`src/rtl/vga_scan_timing_if.sv`:
```
// Pixel-coordinate / colour-map / VGA-pin bundle for the raster timing generator.
// master = timing generator, slave = colour map plus DAC side.
interface vga_scan_timing_if;
    logic [9:0] draw_x;
    logic [9:0] draw_y;
    logic [7:0] cm_r;
    logic [7:0] cm_g;
    logic [7:0] cm_b;
    logic [7:0] vga_r;
    logic [7:0] vga_g;
    logic [7:0] vga_b;
    logic       vga_hs_n;
    logic       vga_vs_n;
    logic       vga_blank_n;
    logic       vga_sync_n;
    logic       vga_clk;
    logic       pix_en;
    logic       frame_start;

    modport master (
        output draw_x, draw_y,
        input  cm_r, cm_g, cm_b,
        output vga_r, vga_g, vga_b, vga_hs_n, vga_vs_n, vga_blank_n, vga_sync_n,
        output vga_clk, pix_en, frame_start
    );

    modport slave (
        input  draw_x, draw_y,
        output cm_r, cm_g, cm_b,
        input  vga_r, vga_g, vga_b, vga_hs_n, vga_vs_n, vga_blank_n, vga_sync_n,
        input  vga_clk, pix_en, frame_start
    );
endinterface

```
`src/rtl/vga_scan_timing.sv`:
```
// Raster timing generator: pixel divider, h/v counters, colour-map sampling and
// a pixel-tick delay line that keeps sync, blank and colour on one latency.
module vga_scan_timing #(
    parameter int unsigned CLK_DIV     = 2,
    parameter int unsigned H_VIS       = 640,
    parameter int unsigned H_FP        = 16,
    parameter int unsigned H_SYNC      = 96,
    parameter int unsigned H_BP        = 48,
    parameter int unsigned V_VIS       = 480,
    parameter int unsigned V_FP        = 10,
    parameter int unsigned V_SYNC      = 2,
    parameter int unsigned V_BP        = 33,
    parameter int unsigned EXTRA_DELAY = 0
) (
    input logic               clk_clk,
    input logic               reset_reset,
    vga_scan_timing_if.master bus
);
    localparam int unsigned H_TOTAL = H_VIS + H_FP + H_SYNC + H_BP;
    localparam int unsigned V_TOTAL = V_VIS + V_FP + V_SYNC + V_BP;
    localparam int unsigned DIV_W   = $clog2(CLK_DIV);

    localparam logic [DIV_W-1:0] DIV_MAX  = DIV_W'(CLK_DIV - 1);
    localparam logic [DIV_W-1:0] DIV_HALF = DIV_W'(CLK_DIV / 2);
    localparam logic [DIV_W-1:0] DIV_ONE  = DIV_W'(1);

    localparam logic [9:0] H_MAX    = 10'(H_TOTAL - 1);
    localparam logic [9:0] V_MAX    = 10'(V_TOTAL - 1);
    localparam logic [9:0] H_VIS_C  = 10'(H_VIS);
    localparam logic [9:0] V_VIS_C  = 10'(V_VIS);
    localparam logic [9:0] HS_START = 10'(H_VIS + H_FP);
    localparam logic [9:0] HS_END   = 10'(H_VIS + H_FP + H_SYNC);
    localparam logic [9:0] VS_START = 10'(V_VIS + V_FP);
    localparam logic [9:0] VS_END   = 10'(V_VIS + V_FP + V_SYNC);

    // Stage word layout: {rgb[23:0], hs_n, vs_n, blank_n}
    localparam logic [26:0] STAGE_RST = {24'h000000, 1'b1, 1'b1, 1'b0};

    logic [DIV_W-1:0] div_cnt;
    logic [9:0]       h_cnt;
    logic [9:0]       v_cnt;
    logic             pix_en;
    logic             vga_clk_q;
    logic             frame_start_q;
    logic             vis;
    logic             hs0_n;
    logic             vs0_n;
    logic [26:0]      stage0_d;
    logic [26:0]      pipe [EXTRA_DELAY+1];

    assign pix_en   = (div_cnt == DIV_MAX) && !reset_reset;
    assign vis      = (h_cnt < H_VIS_C) && (v_cnt < V_VIS_C);
    assign hs0_n    = !((h_cnt >= HS_START) && (h_cnt < HS_END));
    assign vs0_n    = !((v_cnt >= VS_START) && (v_cnt < VS_END));
    // cm_* is don't-care outside the visible area, so mask it before capture
    assign stage0_d = {vis ? {bus.cm_r, bus.cm_g, bus.cm_b} : 24'h000000, hs0_n, vs0_n, vis};

    always_ff @(posedge clk_clk) begin
        if (reset_reset) begin
            div_cnt       <= '0;
            h_cnt         <= '0;
            v_cnt         <= '0;
            vga_clk_q     <= 1'b0;
            frame_start_q <= 1'b0;
            for (int i = 0; i <= int'(EXTRA_DELAY); i++) begin
                pipe[i] <= STAGE_RST;
            end
        end else begin
            div_cnt       <= pix_en ? '0 : div_cnt + DIV_ONE;
            vga_clk_q     <= (div_cnt >= DIV_HALF);
            frame_start_q <= pix_en && (h_cnt == H_MAX) && (v_cnt == V_MAX);
            if (pix_en) begin
                if (h_cnt == H_MAX) begin
                    h_cnt <= '0;
                    v_cnt <= (v_cnt == V_MAX) ? 10'd0 : v_cnt + 10'd1;
                end else begin
                    h_cnt <= h_cnt + 10'd1;
                end
                pipe[0] <= stage0_d;
                for (int i = 1; i <= int'(EXTRA_DELAY); i++) begin
                    pipe[i] <= pipe[i-1];
                end
            end
        end
    end

    assign bus.draw_x      = h_cnt;
    assign bus.draw_y      = v_cnt;
    assign bus.vga_r       = pipe[EXTRA_DELAY][26:19];
    assign bus.vga_g       = pipe[EXTRA_DELAY][18:11];
    assign bus.vga_b       = pipe[EXTRA_DELAY][10:3];
    assign bus.vga_hs_n    = pipe[EXTRA_DELAY][2];
    assign bus.vga_vs_n    = pipe[EXTRA_DELAY][1];
    assign bus.vga_blank_n = pipe[EXTRA_DELAY][0];
    assign bus.vga_sync_n  = 1'b0;
    assign bus.vga_clk     = vga_clk_q;
    assign bus.pix_en      = pix_en;
    assign bus.frame_start = frame_start_q;
endmodule

```
`src/flat_wrapper.sv`:
```
// flat-port wrapper written by rule: the top's interface ports become plain ports
module vga_scan_timing_flat 
#(
    parameter int unsigned CLK_DIV     = 2,
    parameter int unsigned H_VIS       = 640,
    parameter int unsigned H_FP        = 16,
    parameter int unsigned H_SYNC      = 96,
    parameter int unsigned H_BP        = 48,
    parameter int unsigned V_VIS       = 480,
    parameter int unsigned V_FP        = 10,
    parameter int unsigned V_SYNC      = 2,
    parameter int unsigned V_BP        = 33,
    parameter int unsigned EXTRA_DELAY = 0
)
  (clk_clk, reset_reset, bus_draw_x, bus_draw_y, bus_cm_r, bus_cm_g, bus_cm_b, bus_vga_r, bus_vga_g, bus_vga_b, bus_vga_hs_n, bus_vga_vs_n, bus_vga_blank_n, bus_vga_sync_n, bus_vga_clk, bus_pix_en, bus_frame_start);
  vga_scan_timing_if bus_i ();
  input logic clk_clk;
  input logic reset_reset;
  output wire logic [$bits(bus_i.draw_x)-1:0] bus_draw_x;
  output wire logic [$bits(bus_i.draw_y)-1:0] bus_draw_y;
  input wire logic [$bits(bus_i.cm_r)-1:0] bus_cm_r;
  input wire logic [$bits(bus_i.cm_g)-1:0] bus_cm_g;
  input wire logic [$bits(bus_i.cm_b)-1:0] bus_cm_b;
  output wire logic [$bits(bus_i.vga_r)-1:0] bus_vga_r;
  output wire logic [$bits(bus_i.vga_g)-1:0] bus_vga_g;
  output wire logic [$bits(bus_i.vga_b)-1:0] bus_vga_b;
  output wire logic [$bits(bus_i.vga_hs_n)-1:0] bus_vga_hs_n;
  output wire logic [$bits(bus_i.vga_vs_n)-1:0] bus_vga_vs_n;
  output wire logic [$bits(bus_i.vga_blank_n)-1:0] bus_vga_blank_n;
  output wire logic [$bits(bus_i.vga_sync_n)-1:0] bus_vga_sync_n;
  output wire logic [$bits(bus_i.vga_clk)-1:0] bus_vga_clk;
  output wire logic [$bits(bus_i.pix_en)-1:0] bus_pix_en;
  output wire logic [$bits(bus_i.frame_start)-1:0] bus_frame_start;
  assign bus_draw_x = bus_i.draw_x;
  assign bus_draw_y = bus_i.draw_y;
  assign bus_i.cm_r = bus_cm_r;
  assign bus_i.cm_g = bus_cm_g;
  assign bus_i.cm_b = bus_cm_b;
  assign bus_vga_r = bus_i.vga_r;
  assign bus_vga_g = bus_i.vga_g;
  assign bus_vga_b = bus_i.vga_b;
  assign bus_vga_hs_n = bus_i.vga_hs_n;
  assign bus_vga_vs_n = bus_i.vga_vs_n;
  assign bus_vga_blank_n = bus_i.vga_blank_n;
  assign bus_vga_sync_n = bus_i.vga_sync_n;
  assign bus_vga_clk = bus_i.vga_clk;
  assign bus_pix_en = bus_i.pix_en;
  assign bus_frame_start = bus_i.frame_start;
  vga_scan_timing #(.CLK_DIV(CLK_DIV), .H_VIS(H_VIS), .H_FP(H_FP), .H_SYNC(H_SYNC), .H_BP(H_BP), .V_VIS(V_VIS), .V_FP(V_FP), .V_SYNC(V_SYNC), .V_BP(V_BP), .EXTRA_DELAY(EXTRA_DELAY)) u_core (.clk_clk(clk_clk), .reset_reset(reset_reset), .bus(bus_i));
endmodule
```
`config.mk`:
```
export PLATFORM = ihp-sg13g2
export DESIGN_NAME = vga_scan_timing_flat
export DESIGN_NICKNAME = d
export VERILOG_FILES = /design/src/rtl/vga_scan_timing_if.sv /design/src/rtl/vga_scan_timing.sv /design/src/flat_wrapper.sv
export SDC_FILE = /design/constraint.sdc
export NUM_CORES = 1
export LEC_CHECK = 0
export ABC_AREA = 1
export BUFFER_PORTS_ARGS = -buffer_cell sg13g2_buf_2
export CAP_MARGIN = 20
export CORE_UTILIZATION = 47
export CTS_CLUSTER_DIAMETER = 80
export DETAILED_ROUTE_END_ITERATION = 7
export GPL_TIMING_DRIVEN = 0
export PLACE_DENSITY = 0.78
export SLEW_MARGIN = 20
export SYNTH_ARGS = -nofsm -noshare
export SYNTH_HDL_FRONTEND = slang
export SYNTH_SLANG_ARGS = --single-unit
```
`constraint.sdc`:
```
create_clock -name clk_clk -period 0.9 [get_ports clk_clk]
set_input_delay 0.18 -clock clk_clk [delete_from_list [all_inputs] [get_ports clk_clk]]
set_output_delay 0.18 -clock clk_clk [all_outputs]
set_load 0.005 [all_outputs]
```
======== Word level (Yosys, flattened, before mapping) ========
Memory sizes are Yosys's and may differ from the RTL's.
Cells that the tools add are included.
word-level totals
  memories kept ........................... 1
  bits in writable memories ............... 27
  bits in registers ....................... 23
memories
  memory       depth  bits a word  rd ports  clocked after Yosys merged registers in  wr ports  RTL line               text
  u_core.pipe  1      27           1         0                                        1         vga_scan_timing.sv:49  logic [26:0] pipe [EXTRA_DELAY+1];
cells by class
  equality and inequality tests ........... 2
  reductions and logical operators ........ 12
  $lt $le $gt $ge ......................... 7
  muxes and demuxes ....................... 10
  add/subtract/negate cells ............... 3
operators with widths
  cell                                                                                  number
  27-bit 2-to-1 mux                                                                     1
  27-bit OR reduction                                                                   1
  24-bit 2-to-1 mux                                                                     1
  10-bit by 1-bit adder with 10-bit output, second input constant                       2
  10-bit equality test, second input constant                                           2
  10-bit < comparator, second input constant                                            2
  10-bit by 9-bit < comparator with 1-bit output, second input constant                 2
  10-bit 2-to-1 mux                                                                     2
  10-bit greater-or-equal comparator, second input constant                             1
  10-bit by 9-bit greater-or-equal comparator with 1-bit output, second input constant  1
  1-bit logical AND                                                                     6
  1-bit 2-to-1 mux                                                                      6
  1-bit logical NOT                                                                     3
  2-bit AND reduction                                                                   1
  2-bit OR reduction                                                                    1
  1-bit adder, second input constant                                                    1
  1-bit greater-or-equal comparator, second input constant                              1

======== Depth between registers and ports, before layout ========
Gate-level depths: netlist (run 1).
  depth after elaboration ................. 7
  gate-level depth with buffers ........... 10

======== Least setup slack after synthesis (run 1) ========
No wires, ideal clock.
  path kind ............................... register -> register
  start ................................... register u_core.h_cnt[4], in the netlist u_core.bus.draw_x[4]
  end ..................................... register u_core.v_cnt[9], in the netlist u_core.bus.draw_y[9]
  stages on the path, launching flop included .. 9
  period minus slack after synthesis ...... 0.954 ns
  data arrival time ....................... 0.834 ns
  path slack .............................. -0.054 ns
  path buffers ............................ 0
  cell sequence ........................... dfrbpq_1 > nand3_1 > inv_1 > nand2_2 > nor2_2 > nand2_2 > nand2_1 > nand2_1 > nor2_2
on the way
  cells in the longest elaborated chain, start to end .. 2
ends and longest elaborated chain
  item                                  RTL line               text
  start, declared                       vga_scan_timing.sv:40  logic [9:0] h_cnt;
  start signal, assigned                vga_scan_timing.sv:77  h_cnt <= h_cnt + 10'd1;
  10-bit equality test                  vga_scan_timing.sv:73  if (h_cnt == H_MAX) begin
  2-bit AND reduction (no source line)  --
  end signal, assigned                  vga_scan_timing.sv:75  v_cnt <= (v_cnt == V_MAX) ? 10'd0 : v_cnt + 10'd1;
  end, declared                         vga_scan_timing.sv:41  logic [9:0] v_cnt;
No other way between the ends.
A chain may end at the register's enable or synchronous reset.

======== Worst setup path after layout (run 1) ========
  start ................................... register u_core.h_cnt[2], in the netlist u_core.bus.draw_x[2]
  end ..................................... register u_core.h_cnt[8], in the netlist u_core.bus.draw_x[8]
on the way
  cells in the longest elaborated chain, start to end .. 2
  elaborated cells on any way between the ends .. 3
  those cells by class .................... 1 x add/sub; 1 x eq/ne; 1 x mux
ends and longest elaborated chain
  item                                                                                     RTL line
  10-bit by 1-bit adder with 10-bit output / 10-bit equality test (equally long branches)  vga_scan_timing.sv:77, vga_scan_timing.sv:73
  10-bit 2-to-1 mux *                                                                      vga_scan_timing.sv:73
Every way passes the cells marked *; elsewhere a longest branch is shown, timed or not.

==> results of run 1 <==
[metrics by stage]
| stage | utilization, % | cell area (µm²) |
|---|---|---|
| 2_1_floorplan | - | 4600 |
| 3_3_place_gp | 61.4 | 5270 |
| 3_5_place_dp | 62.0 | 5310 |
| 4_1_cts | 70.6 | 6050 |
| 5_1_grt | 72.5 | 6220 |
| 6_report | 72.5 | 6220 |
[final timing paths]
kind | from | to | slack (ns) | cells past startpoint
max | u_core.bus.draw_x[2] | u_core.bus.draw_x[8] | -0.14 | 8
min | reset_reset | u_core.bus.draw_y[5] | 0.06 | 2
max reg2reg | u_core.bus.draw_x[2] | u_core.bus.draw_x[8] | -0.14 | 8
min reg2reg | u_core.pipe[0][15] | u_core.pipe[0][15] | 0.29 | 2
[layer usage]
metal	global-route usage, %	share of wire, %
Metal5	0	0
Metal2	19.0	54
Metal3	11.2	43
Metal4	0.303	3.3
[what timing repair did]
action / CTS / global route
pin swaps: 22 / 14
setup buffers: 39 / 10
setup endpoints to repair: 45 / 47
gates resized for setup: 55 / 22
[registers in the layout, indices dropped and copies added, names as in the netlist]
signal and flops:
u_core.bus.frame_start 1, u_core.bus.draw_x 10, u_core.bus.vga_clk 1, u_core.bus.draw_y 10
u_core.div_cnt 1, u_core.pipe 27
[Yosys cell counts, drive strengths merged]
| library cell | number |
|---|---|
| a21o | 1 |
| a21oi | 5 |
| a22oi | 2 |
| and3 | 1 |
| buf | 8 |
| dfrbpq | 50 |
| inv | 49 |
| nand2 | 56 |
| nand2b | 2 |
| nand3 | 8 |
| nand3b | 2 |
| nand4 | 2 |
| nor2 | 33 |
| nor2b | 5 |
| nor3 | 13 |
| o21ai | 31 |
| tiehi | 1 |
| tielo | 1 |
| xnor2 | 1 |
[final cells by class]
class | instances | share of cell area (%)
clock buffers | 9 | 2.10
clock inverters | 6 | 0.525
repair buffers | 128 | 20.3
inverters | 49 | 4.67
tie cells | 51 | 5.95
multi-input cells | 162 | 24.4
flip-flops and latches | 50 | 39.8
plain buffers | 8 | 2.22
[cell usage in the layout (no fill, tap or decap), types with 2 or more instances in the layout]
cell type         n
sg13g2_a21oi_1    3
sg13g2_a21oi_2    2
sg13g2_a22oi_1    2
sg13g2_buf_1     38
sg13g2_buf_16     3
sg13g2_buf_2     85
sg13g2_buf_4     11
sg13g2_buf_8      8
sg13g2_dfrbpq_1  36
sg13g2_dfrbpq_2  14
sg13g2_inv_1     50
sg13g2_inv_2      3
sg13g2_nand2_1   38
sg13g2_nand2_2   18
sg13g2_nand2b_1   2
sg13g2_nand3_1    8
sg13g2_nand3b_1   2
sg13g2_nand4_1    2
sg13g2_nor2_1    19
sg13g2_nor2_2    14
sg13g2_nor2b_1    3
sg13g2_nor2b_2    2
sg13g2_nor3_1     6
sg13g2_nor3_2     7
sg13g2_o21ai_1   31
sg13g2_tiehi     50
[kinds of logic (layout without fill, tap and decap cells)]
kind of cell              Yosys count  after routing  synth area share [%]
and+or+nand+nor                   122            122                  23.8
buffers and inverters              57            200                  9.13
DFF                                50             50                  57.9
AOI/OAI and AO/OA                  39             39                  8.53
other                               2             51                 0.343
xor gates and xnor gates            1              1                 0.343
[report_power, final]
group / internal, W / switching, W / total, W
sequential: 0.00308 / 0.0000260 / 0.00311
clock: 0.000388 / 0.000480 / 0.000869
combinational: 0.000157 / 0.000147 / 0.000304
==> impl_summary.log, run 1 <==
INFO  metric cp_max_fo = 3
INFO  metric numClockSinks = 50
INFO  metric floorplan.die.height = 130 µm
INFO  metric antenna_cells_inserted = 0
INFO  metric hold_class = input port to flip-flop
INFO  metric critical_path_buf_inv_count = 2
INFO  metric clock_skew = 0.00400 ns
INFO  metric synth_sequential_area_ratio = 57.9%
INFO  metric crit_path_end_kind = flip-flop
INFO  metric number_of_distinct_library_cells_after_synthesis = 25
INFO  metric cpPeakStageDelay = 0.20 ns
INFO  metric cts-root-to-sink-buffers = 2
INFO  metric die_area = 16,900 µm²
INFO  metric timing.max_slew.rel_slack = 93.9%
INFO  metric power_per_cell_area = 688 nW/µm²
INFO  metric dp.final_hpwl = 6580 µm
INFO  metric arrival = 1.15 ns
INFO  metric grt_pass1_vias = 2,195
INFO  metric synth_area = 4230 µm²
INFO  metric setup_total_negative_slack = -2.56 ns
INFO  metric routed_wire_length_per_instance = 20.0 µm
INFO  metric grt_antenna_before_repair = 0
INFO  metric timing.final.max_slew_violations = 0
INFO  metric detail_route.iter0.violations = 85
INFO  metric cp-start-kind = flip-flop
INFO  metric floorplan.initialDensity = 49.3%
INFO  metric vias_per_cell = 4.80
INFO  metric drc_errors = 0
INFO  metric port_buffers = 74
INFO  metric cts_h_tree_lvls = 3
INFO  metric wirelength_metal2 = 5000 µm
INFO  metric syn_area_per_cell = 15.6 µm²
INFO  metric grt_start_max_net_pins = 9
INFO  metric cp_top_family = simple AND/OR/NAND/NOR gates
INFO  metric worst_ep_required_time = 1.01 ns
INFO  metric synth.ff_latch_count = 50
INFO  metric wl_metal3 = 3980 µm
INFO  metric syn_to_final_growth = 46.9%
INFO  metric pre_cts_slack = -0.559 ns
INFO  metric antenna_left = 0
INFO  metric multi_input_comb_area = 1520 µm²
INFO  metric design.final.nets = 485
INFO  metric detailroute.via_count = 2,223
INFO  metric synth_area_leaders = sg13g2_dfrbpq_1 58%, sg13g2_nand2_1 8.4%, sg13g2_o21ai_1 6.6%, sg13g2_inv_1 6.2%, sg13g2_nor2_1 4.6%
INFO  metric path_clk_slew = 0.05 ns
INFO  metric grt_overflow = 0
INFO  metric drt_first_pass_iters = 4
INFO  metric p_leak = 187 nW
INFO  metric worstSkewPairLatency = 0.23 ns
INFO  metric setup_viol = 38
INFO  metric finalHoldViolations = 0
INFO  metric global_route.usage.total = 7.36%
INFO  metric layout.cells.non_filler = 463
INFO  metric post_route_cells_drive_above_1_share = 36.5%
INFO  metric tap-cell-count = 0
INFO  metric tritoncts.num_buffers = 9
INFO  metric share_of_yosys_cell_area_claimed_by_the_top_area_cell_type = 57.9%
INFO  metric critical_path.cell_chain = nand3_1 > buf_1 > nor2_2 > buf_2 > nand3b_1 > nand2b_1 > nand2_1 > nor2b_1
INFO  metric sequential_cell_area = 2470 µm²
INFO  metric peak_supply_drop = 6270 µV
INFO  metric core_area = 8580 µm²
INFO  metric io_pins = 77
INFO  metric cts-root-buf = sg13g2_buf_4
INFO  metric max_freq = 0.959 GHz
INFO  metric violations_in_the_final_reports = negative setup slack
INFO  metric cap_violations = 0
INFO  metric yosys_warnings = 1
INFO  metric cts_hold_repair.buffers = 0
INFO  metric metal4_wirelength = 302 µm
INFO  metric worst_pin_slew = 0.154 ns
INFO  metric rsz_0062_raised_after_global_routing = true
INFO  metric std_cell_rows = 24
INFO  metric global_route_wire_length_before_repair = 14,000 µm
INFO  metric pins_over_their_fanout_limit = 0
INFO  metric result_of_the_run = complete, but fails checks
INFO  metric routabilityCongestion = 0.561
INFO  metric fin_hold_ws = 0.0642 ns
INFO  metric critical_path.slowest_cell = sg13g2_dfrbpq_2
INFO  metric final.period_utilization = 116%
INFO  metric fill_cells = 408
INFO  metric critPathKind = flip-flop to flip-flop
INFO  metric final.min_clock_period = 1.04 ns
INFO  metric tritoncts_clock_tree = done
INFO  metric synthCells = 271
INFO  metric synth.largest_area_cell = sg13g2_dfrbpq_1
INFO  metric post-place-cells = 400
INFO  metric detail_route.wirelength = 9280 µm
INFO  metric postLayoutSetupSlackWorst = -0.143 ns
INFO  metric overall_power = 0.00428 W
INFO  metric fp.dieW = 130 µm
Note: power is estimated with default switching activity, not from simulation.
==> run 2, diff against run 1 <==
- CORE_ASPECT_RATIO: default -> 0.75
- CORE_MARGIN: default -> 20
- CORE_UTILIZATION: 47 -> 48
- CTS_BUF_LIST: default -> sg13g2_buf_2
- PLACE_DENSITY: 0.78 -> 0.79
==> impl_summary.log, run 2 (same netlist as run 1, synthesis figures left out) <==
INFO  metric result_of_the_run = complete, but fails checks
INFO  metric violations_in_the_final_reports = negative setup slack
INFO  metric setup_viol = 44 (+16%)
INFO  metric syn_to_final_growth = 46.1%
INFO  metric register_with_the_most_flip_flops = u_core.pipe
INFO  metric path_clk_slew = 0.08 ns (+0.03 ns)
INFO  metric grt_start_max_net_pins = 9 (unchanged)
INFO  metric critPathMostFrequentCell = sg13g2_nor2_2
INFO  metric dp.final_hpwl = 7010 µm (+6.5%)
INFO  metric layout.cells.most_common_list = 94 x sg13g2_buf_2, 51 x sg13g2_inv_1, 50 x sg13g2_tiehi, 40 x sg13g2_nand2_1, 34 x sg13g2_dfrbpq_1
INFO  metric critPathKind = flip-flop to flip-flop
INFO  metric final_common_cell = sg13g2_buf_2
INFO  metric cap_violations = 0 (unchanged)
INFO  metric tritoncts_clock_tree = done
INFO  metric peak_supply_drop = 5590 µV (-11%)
INFO  metric arrival = 1.23 ns (+0.08 ns)
INFO  metric setup_total_negative_slack = -4.31 ns (-1.75 ns)
INFO  metric critical_path_buf_inv_count = 2 (unchanged)
INFO  metric core_area = 8160 µm² (-4.8%)
INFO  metric global_route_wire_length_before_repair = 14,700 µm (+5.6%)
INFO  metric grt_antenna_before_repair = 0 (unchanged)
INFO  metric overall_power = 0.00410 W (-4.3%)
INFO  metric port_buffers = 74 (unchanged)
INFO  metric routed.top_layer = Metal4
INFO  metric worst_ep_required_time = 1.07 ns (+0.06 ns)
INFO  metric p_leak = 168 nW (-10%)
INFO  metric detailroute.via_count = 2,204 (-0.85%)
INFO  metric metal4_wirelength = 131 µm (-57%)
INFO  metric final.period_utilization = 118% (+1.9 points)
INFO  metric crit_path_end_kind = flip-flop
INFO  metric global_route.usage.total = 7.55% (+0.19 points)
INFO  metric tap-cell-count = 0 (unchanged)
INFO  metric cpPeakStageDelay = 0.23 ns (+0.03 ns)
INFO  metric cts-root-to-sink-buffers = 2 (unchanged)
INFO  metric sequential_cell_area = 2480 µm² (+0.15%)
INFO  metric worstSkewPairLatency = 0.28 ns (+0.05 ns)
INFO  metric die_area = 18,000 µm² (+6.7%)
INFO  metric wl_metal3 = 4050 µm (+1.9%)
INFO  metric postLayoutSetupSlackWorst = -0.160 ns (-0.0170 ns)
INFO  metric cts_h_tree_lvls = 3 (unchanged)
INFO  metric critical_path.cell_chain = inv_4 > nor2_2 > nand2_2 > nor2_2 > nand2_2 > nor2_2 > buf_1 > nor3_1
INFO  metric finalHoldViolations = 0 (unchanged)
INFO  metric rsz_0062_raised_after_global_routing = true
INFO  metric drc_errors = 0 (unchanged)
INFO  metric cp_max_fo = 5 (+2)
INFO  metric routabilityCongestion = 0.517 (-7.8%)
INFO  metric floorplan.die.height = 121 µm (-6.6%)
INFO  metric timing.final.max_slew_violations = 0 (unchanged)
INFO  metric post_route_cells_drive_above_1_share = 37.0% (+0.54 points)
INFO  metric floorplan.initialDensity = 51.8% (+2.5 points)
INFO  metric antenna_cells_inserted = 0 (unchanged)
INFO  metric multi_input_comb_area = 1500 µm² (-1.1%)
INFO  metric design.final.nets = 481 (-0.82%)
INFO  metric clock_skew = 0.0100 ns (+0.00603 ns)
INFO  metric tritoncts.num_buffers = 9 (unchanged)
INFO  metric place_area = 5310 µm² (unchanged)
INFO  metric vias_per_cell = 4.80 (about the same)
INFO  metric hold_class = input port to flip-flop
INFO  metric std_cell_rows = 20 (-17%)
INFO  metric cp_top_family = simple AND/OR/NAND/NOR gates
INFO  metric pins_over_their_fanout_limit = 0 (unchanged)
INFO  metric io_pins = 77 (unchanged)
INFO  metric numClockSinks = 50 (unchanged)
INFO  metric fill_cells = 354 (-13%)
INFO  metric grt_pass1_vias = 2,197 (+0.091%)
INFO  metric timing.max_slew.rel_slack = 93.9% (about the same)
INFO  metric final.min_clock_period = 1.06 ns (+0.0170 ns)
INFO  metric routed_wire_length_per_instance = 21.6 µm (+7.6%)
INFO  metric detail_route.wirelength = 9890 µm (+6.7%)
INFO  metric max_freq = 0.944 GHz (-1.6%)
INFO  metric fp.dieW = 148 µm (+14%)
INFO  metric drt_first_pass_iters = 4 (unchanged)
INFO  metric postLayoutCellArea = 6180 µm² (-0.58%)
INFO  metric pre_cts_slack = -0.590 ns (-0.0311 ns)
INFO  metric detail_route.iter0.violations = 78 (-8.2%)
INFO  metric fin_hold_ws = 0.0608 ns (-0.00345 ns)
INFO  metric wirelength_metal2 = 5710 µm (+14%)
INFO  metric grt_overflow = 0 (unchanged)
INFO  metric critical_path.slowest_cell = sg13g2_dfrbpq_2
INFO  metric antenna_left = 0 (unchanged)
INFO  metric cp-start-kind = flip-flop
INFO  metric largest_register_ff_count = 27 (unchanged)
INFO  metric power_per_cell_area = 662 nW/µm² (-3.7%)
INFO  metric cts-root-buf = sg13g2_buf_2
INFO  metric worst_pin_slew = 0.152 ns (-0.00155 ns)
==> run 2: cell types whose count changed in the layout (fill, tap and decap cells not counted), sizes merged <==
cell,change
buf,-5
dlygate4sd3,+1
==> run 2: path summary, 6_finish.rpt <==
kind	to	startpoint	slack [ns]	cells after the start
hold reg to reg	u_core.pipe[0][20]	u_core.pipe[0][20]	0.30	2
hold / removal	u_core.pipe[0][22]	bus_cm_r[3]	0.06	3
setup / recovery	u_core.bus.draw_y[4]	u_core.div_cnt	-0.16	8
setup reg to reg	u_core.bus.draw_y[4]	u_core.div_cnt	-0.16	8
==> run 2: power by group <==
group          switching, W  internal [W]
sequential        0.0000254       0.00306
combinational      0.000154      0.000156
clock              0.000486      0.000218
total              0.000665       0.00343
==> run 2: what timing repair did <==
item	in CTS	in global routing
hold endpoints to repair	0	1
gates resized for setup	51	30
hold buffers	0	1
setup endpoints to repair	45	55
pin swaps	16	12
gates cloned	0	0
setup buffers	37	7
==> run 2: cell type report <==
cell class                      count  share of cell area, %
Multi-Input combinational cell    162                   24.3
Tie cell                           51                   5.99
Clock inverter                      6                  0.528
Buffer                              8                   2.11
Clock buffer                        9                   1.32
Sequential cell                    50                   40.1
Timing Repair Buffer              124                   21.0
Inverter                           49                   4.67
==> run 2: layer usage <==
layer   track usage, %  vias to the layer above
Metal3            11.2                       35
Metal4               0                        0
Metal2            20.2                      967
Metal1               -                     1202
Metal5               0                        -
==> run 2: through the flow <==
step / util [%] / cells
2_1_floorplan: - / 320
3_3_place_gp: 64.6 / 394
3_5_place_dp: 65.1 / 400
4_1_cts: 72.5 / 451
5_1_grt: 75.7 / 459
6_report: 75.7 / 459
==> run 2: worst reg2reg max path: stages, from the launching register on <==
cell,delay [ns]
sg13g2_dfrbpq_2,0.23
sg13g2_inv_4,0.03
sg13g2_nor2_2,0.09
sg13g2_nand2_2,0.07
sg13g2_nor2_2,0.10
sg13g2_nand2_2,0.13
sg13g2_nor2_2,0.16
sg13g2_buf_1,0.11
sg13g2_nor3_1,0.04
==> run 3, diff against run 2 <==
==> constraint.sdc (replaced) <==
create_clock -name clk_clk -period 0.9 [get_ports clk_clk]
set_input_delay 0 -clock clk_clk [delete_from_list [all_inputs] [get_ports clk_clk]]
set_output_delay 0 -clock clk_clk [all_outputs]
set_load 0.005 [all_outputs]
==> impl_summary.log, run 3 (same netlist as run 1, synthesis figures left out) <==
INFO  metric layout.cells.most_common_list = 90 x sg13g2_buf_2, 50 x sg13g2_tiehi, 49 x sg13g2_inv_1, 42 x sg13g2_nand2_1, 36 x sg13g2_buf_1
INFO  metric critPathMostFrequentCell = sg13g2_nor2_2
INFO  metric final.period_utilization = 119% (+1.2 points)
INFO  metric wirelength_metal2 = 6280 µm (+10%)
INFO  metric critPathKind = flip-flop to flip-flop
INFO  metric numClockSinks = 50 (unchanged)
INFO  metric postLayoutSetupSlackWorst = -0.170 ns (-0.0104 ns)
INFO  metric detail_route.iter0.violations = 97 (+24%)
INFO  metric max_freq = 0.934 GHz (-0.97%)
INFO  metric fin_hold_ws = 0.0833 ns (+0.0225 ns)
INFO  metric antenna_left = 0 (unchanged)
INFO  metric grt_overflow = 0 (unchanged)
INFO  metric cp-start-kind = flip-flop
INFO  metric floorplan.initialDensity = 51.8% (unchanged)
INFO  metric setup_total_negative_slack = -4.98 ns (-0.672 ns)
INFO  metric syn_to_final_growth = 53.8%
INFO  metric grt_pass1_vias = 2,304 (+4.9%)
INFO  metric p_leak = 150 nW (-10%)
INFO  metric multi_input_comb_area = 1490 µm² (-1.2%)
INFO  metric result_of_the_run = complete, but fails checks
INFO  metric dp.final_hpwl = 6950 µm (-0.80%)
INFO  metric worstSkewPairLatency = 0.27 ns (about the same)
INFO  metric cap_violations = 0 (unchanged)
INFO  metric tap-cell-count = 0 (unchanged)
INFO  metric metal4_wirelength = 273 µm (+110%)
INFO  metric pre_cts_slack = -0.390 ns (+0.200 ns)
INFO  metric layout.cells.non_filler = 483 (+5.2%)
INFO  metric path_clk_slew = 0.08 ns (about the same)
INFO  metric final_common_cell = sg13g2_buf_2
INFO  metric wl_metal3 = 4170 µm (+2.9%)
INFO  metric overall_power = 0.00419 W (+2.3%)
INFO  metric grt_antenna_before_repair = 0 (unchanged)
INFO  metric die_area = 18,000 µm² (unchanged)
INFO  metric rsz_0062_raised_after_global_routing = true
INFO  metric final.min_clock_period = 1.07 ns (+0.0104 ns)
INFO  metric global_route.usage.total = 7.98% (+0.44 points)
INFO  metric fp.dieW = 148 µm (unchanged)
INFO  metric timing.max_slew.rel_slack = 88.7% (-5.2 points)
INFO  metric cts_h_tree_lvls = 3 (unchanged)
INFO  metric floorplan.die.height = 121 µm (unchanged)
INFO  metric violations_in_the_final_reports = negative setup slack
INFO  metric finalHoldViolations = 0 (unchanged)
INFO  metric fill_cells = 350 (-1.1%)
INFO  metric grt_start_max_net_pins = 9 (unchanged)
INFO  metric critical_path.cell_chain = buf_8 > inv_8 > nor2_2 > nand2_2 > nor2_2 > nand2_2 > nor2_2 > nor2_2 > nor3_2
INFO  metric vias_per_cell = 4.80 (-0.14%)
INFO  metric antenna_cells_inserted = 0 (unchanged)
INFO  metric peak_supply_drop = 7640 µV (+37%)
INFO  metric cts-root-buf = sg13g2_buf_2
INFO  metric cp_max_fo = 5 (unchanged)
INFO  metric drt_first_pass_iters = 4 (unchanged)
INFO  metric tritoncts_clock_tree = done
INFO  metric critical_path.slowest_cell = sg13g2_dfrbpq_2
INFO  metric global_route_wire_length_before_repair = 15,500 µm (+5.3%)
INFO  metric arrival = 1.21 ns (-0.02 ns)
INFO  metric io_pins = 77 (unchanged)
INFO  metric drc_errors = 0 (unchanged)
INFO  metric routabilityCongestion = 0.498 (-3.7%)
INFO  metric worst_ep_required_time = 1.04 ns (-0.03 ns)
INFO  metric tritoncts.num_buffers = 9 (unchanged)
INFO  metric worstHoldStart = reset_reset
INFO  metric setup.worst_path.start = u_core.div_cnt
INFO  metric crit_path_end_kind = flip-flop
INFO  metric routed_wire_length_per_instance = 22.3 µm (+3.3%)
INFO  metric port_buffers = 74 (unchanged)
INFO  metric timing.final.max_slew_violations = 0 (unchanged)
INFO  metric largest_register_ff_count = 27 (unchanged)
INFO  metric pins_over_their_fanout_limit = 0 (unchanged)
INFO  metric worst_pin_slew = 0.283 ns (+0.130 ns)
INFO  metric register_with_the_most_flip_flops = u_core.pipe
INFO  metric detailroute.via_count = 2,316 (+5.1%)
INFO  metric post-place-cells = 400 (unchanged)
INFO  metric sequential_cell_area = 2480 µm² (about the same)
INFO  metric post_route_cells_drive_above_1_share = 32.9% (-4.1 points)
INFO  metric setup_viol = 45 (+2.3%)
INFO  metric cpPeakStageDelay = 0.23 ns (about the same)
INFO  metric std_cell_rows = 20 (unchanged)
INFO  metric hold_class = input port to flip-flop
INFO  metric detail_route.wirelength = 10,700 µm (+8.7%)
INFO  metric cts-root-to-sink-buffers = 2 (unchanged)
INFO  metric design.final.nets = 505 (+5.0%)
INFO  metric clock_skew = 0.0145 ns (+0.00444 ns)
INFO  metric power_per_cell_area = 644 nW/µm² (-2.8%)
INFO  metric core_area = 8160 µm² (unchanged)
INFO  metric worst_r2r_startpoint = u_core.div_cnt
run 3: changes by cell type in the layout (fill, tap and decap cells not counted), moves of 3 or more:
cell                  change
sg13g2_buf_1              +7
sg13g2_buf_2              -4
sg13g2_buf_8              -3
sg13g2_dlygate4sd3_1     +24
run 3: metal layers:
layer	up-vias	part of all wire (%)	GRT usage, %
Metal1	1250	-	-
Metal2	1013	58	22.0
Metal3	50	39	11.4
Metal4	3	2.5	0
Metal5	-	0.25	0
run 3: area by class of cell:
type                            count  share of cell area [%]
Sequential cell                    50                    38.0
Timing Repair Buffer              148                    25.0
Multi-Input combinational cell    162                    22.8
Tie cell                           51                    5.69
Inverter                           49                    4.60
Buffer                              8                    2.09
Clock buffer                        9                    1.25
Clock inverter                      6                   0.502
run 3: worst paths after layout:
kind | end | slack [ns] | cells after the start
hold reg to reg | u_core.pipe[0][17] | 0.30 | 2
setup reg to reg | u_core.bus.draw_y[5] | -0.17 | 9
hold / removal | u_core.bus.draw_x[6] | 0.08 | 6
setup / recovery | u_core.bus.draw_y[5] | -0.17 | 9
run 3: timing repair:
| action | 4_1_cts | 5_1_grt |
|---|---|---|
| endpoints found under the setup margin | 45 | 49 |
| hold buffers | 25 | 0 |
| gates resized for setup | 53 | 11 |
| pin swaps | 18 | 14 |
| endpoints found under the hold margin | 25 | 0 |
| setup buffers | 35 | 10 |
run 3: critical path: cells and delay by family (launching register included):
family	cells	cell delay, ns
buffers and inverters	2	0.10
flip-flops	1	0.23
AND/OR/NAND/NOR	7	0.60
run 3: where the power goes:
| part | internal (W) | switching (W) |
|---|---|---|
| Clock | 0.000220 | 0.000496 |
| Sequential | 0.00305 | 0.0000260 |
| Combinational | 0.000220 | 0.000175 |
| Total | 0.00349 | 0.000697 |
run 3: stage by stage:
| stage | instance area [µm²] | utilization, % |
|---|---|---|
| finish | 6510 | 79.7 |
| global route | 6510 | 79.7 |
| CTS | 6370 | 78.0 |
| detailed placement | 5330 | 65.3 |
| global placement | 5290 | 64.7 |
| floorplan | 4610 | - |
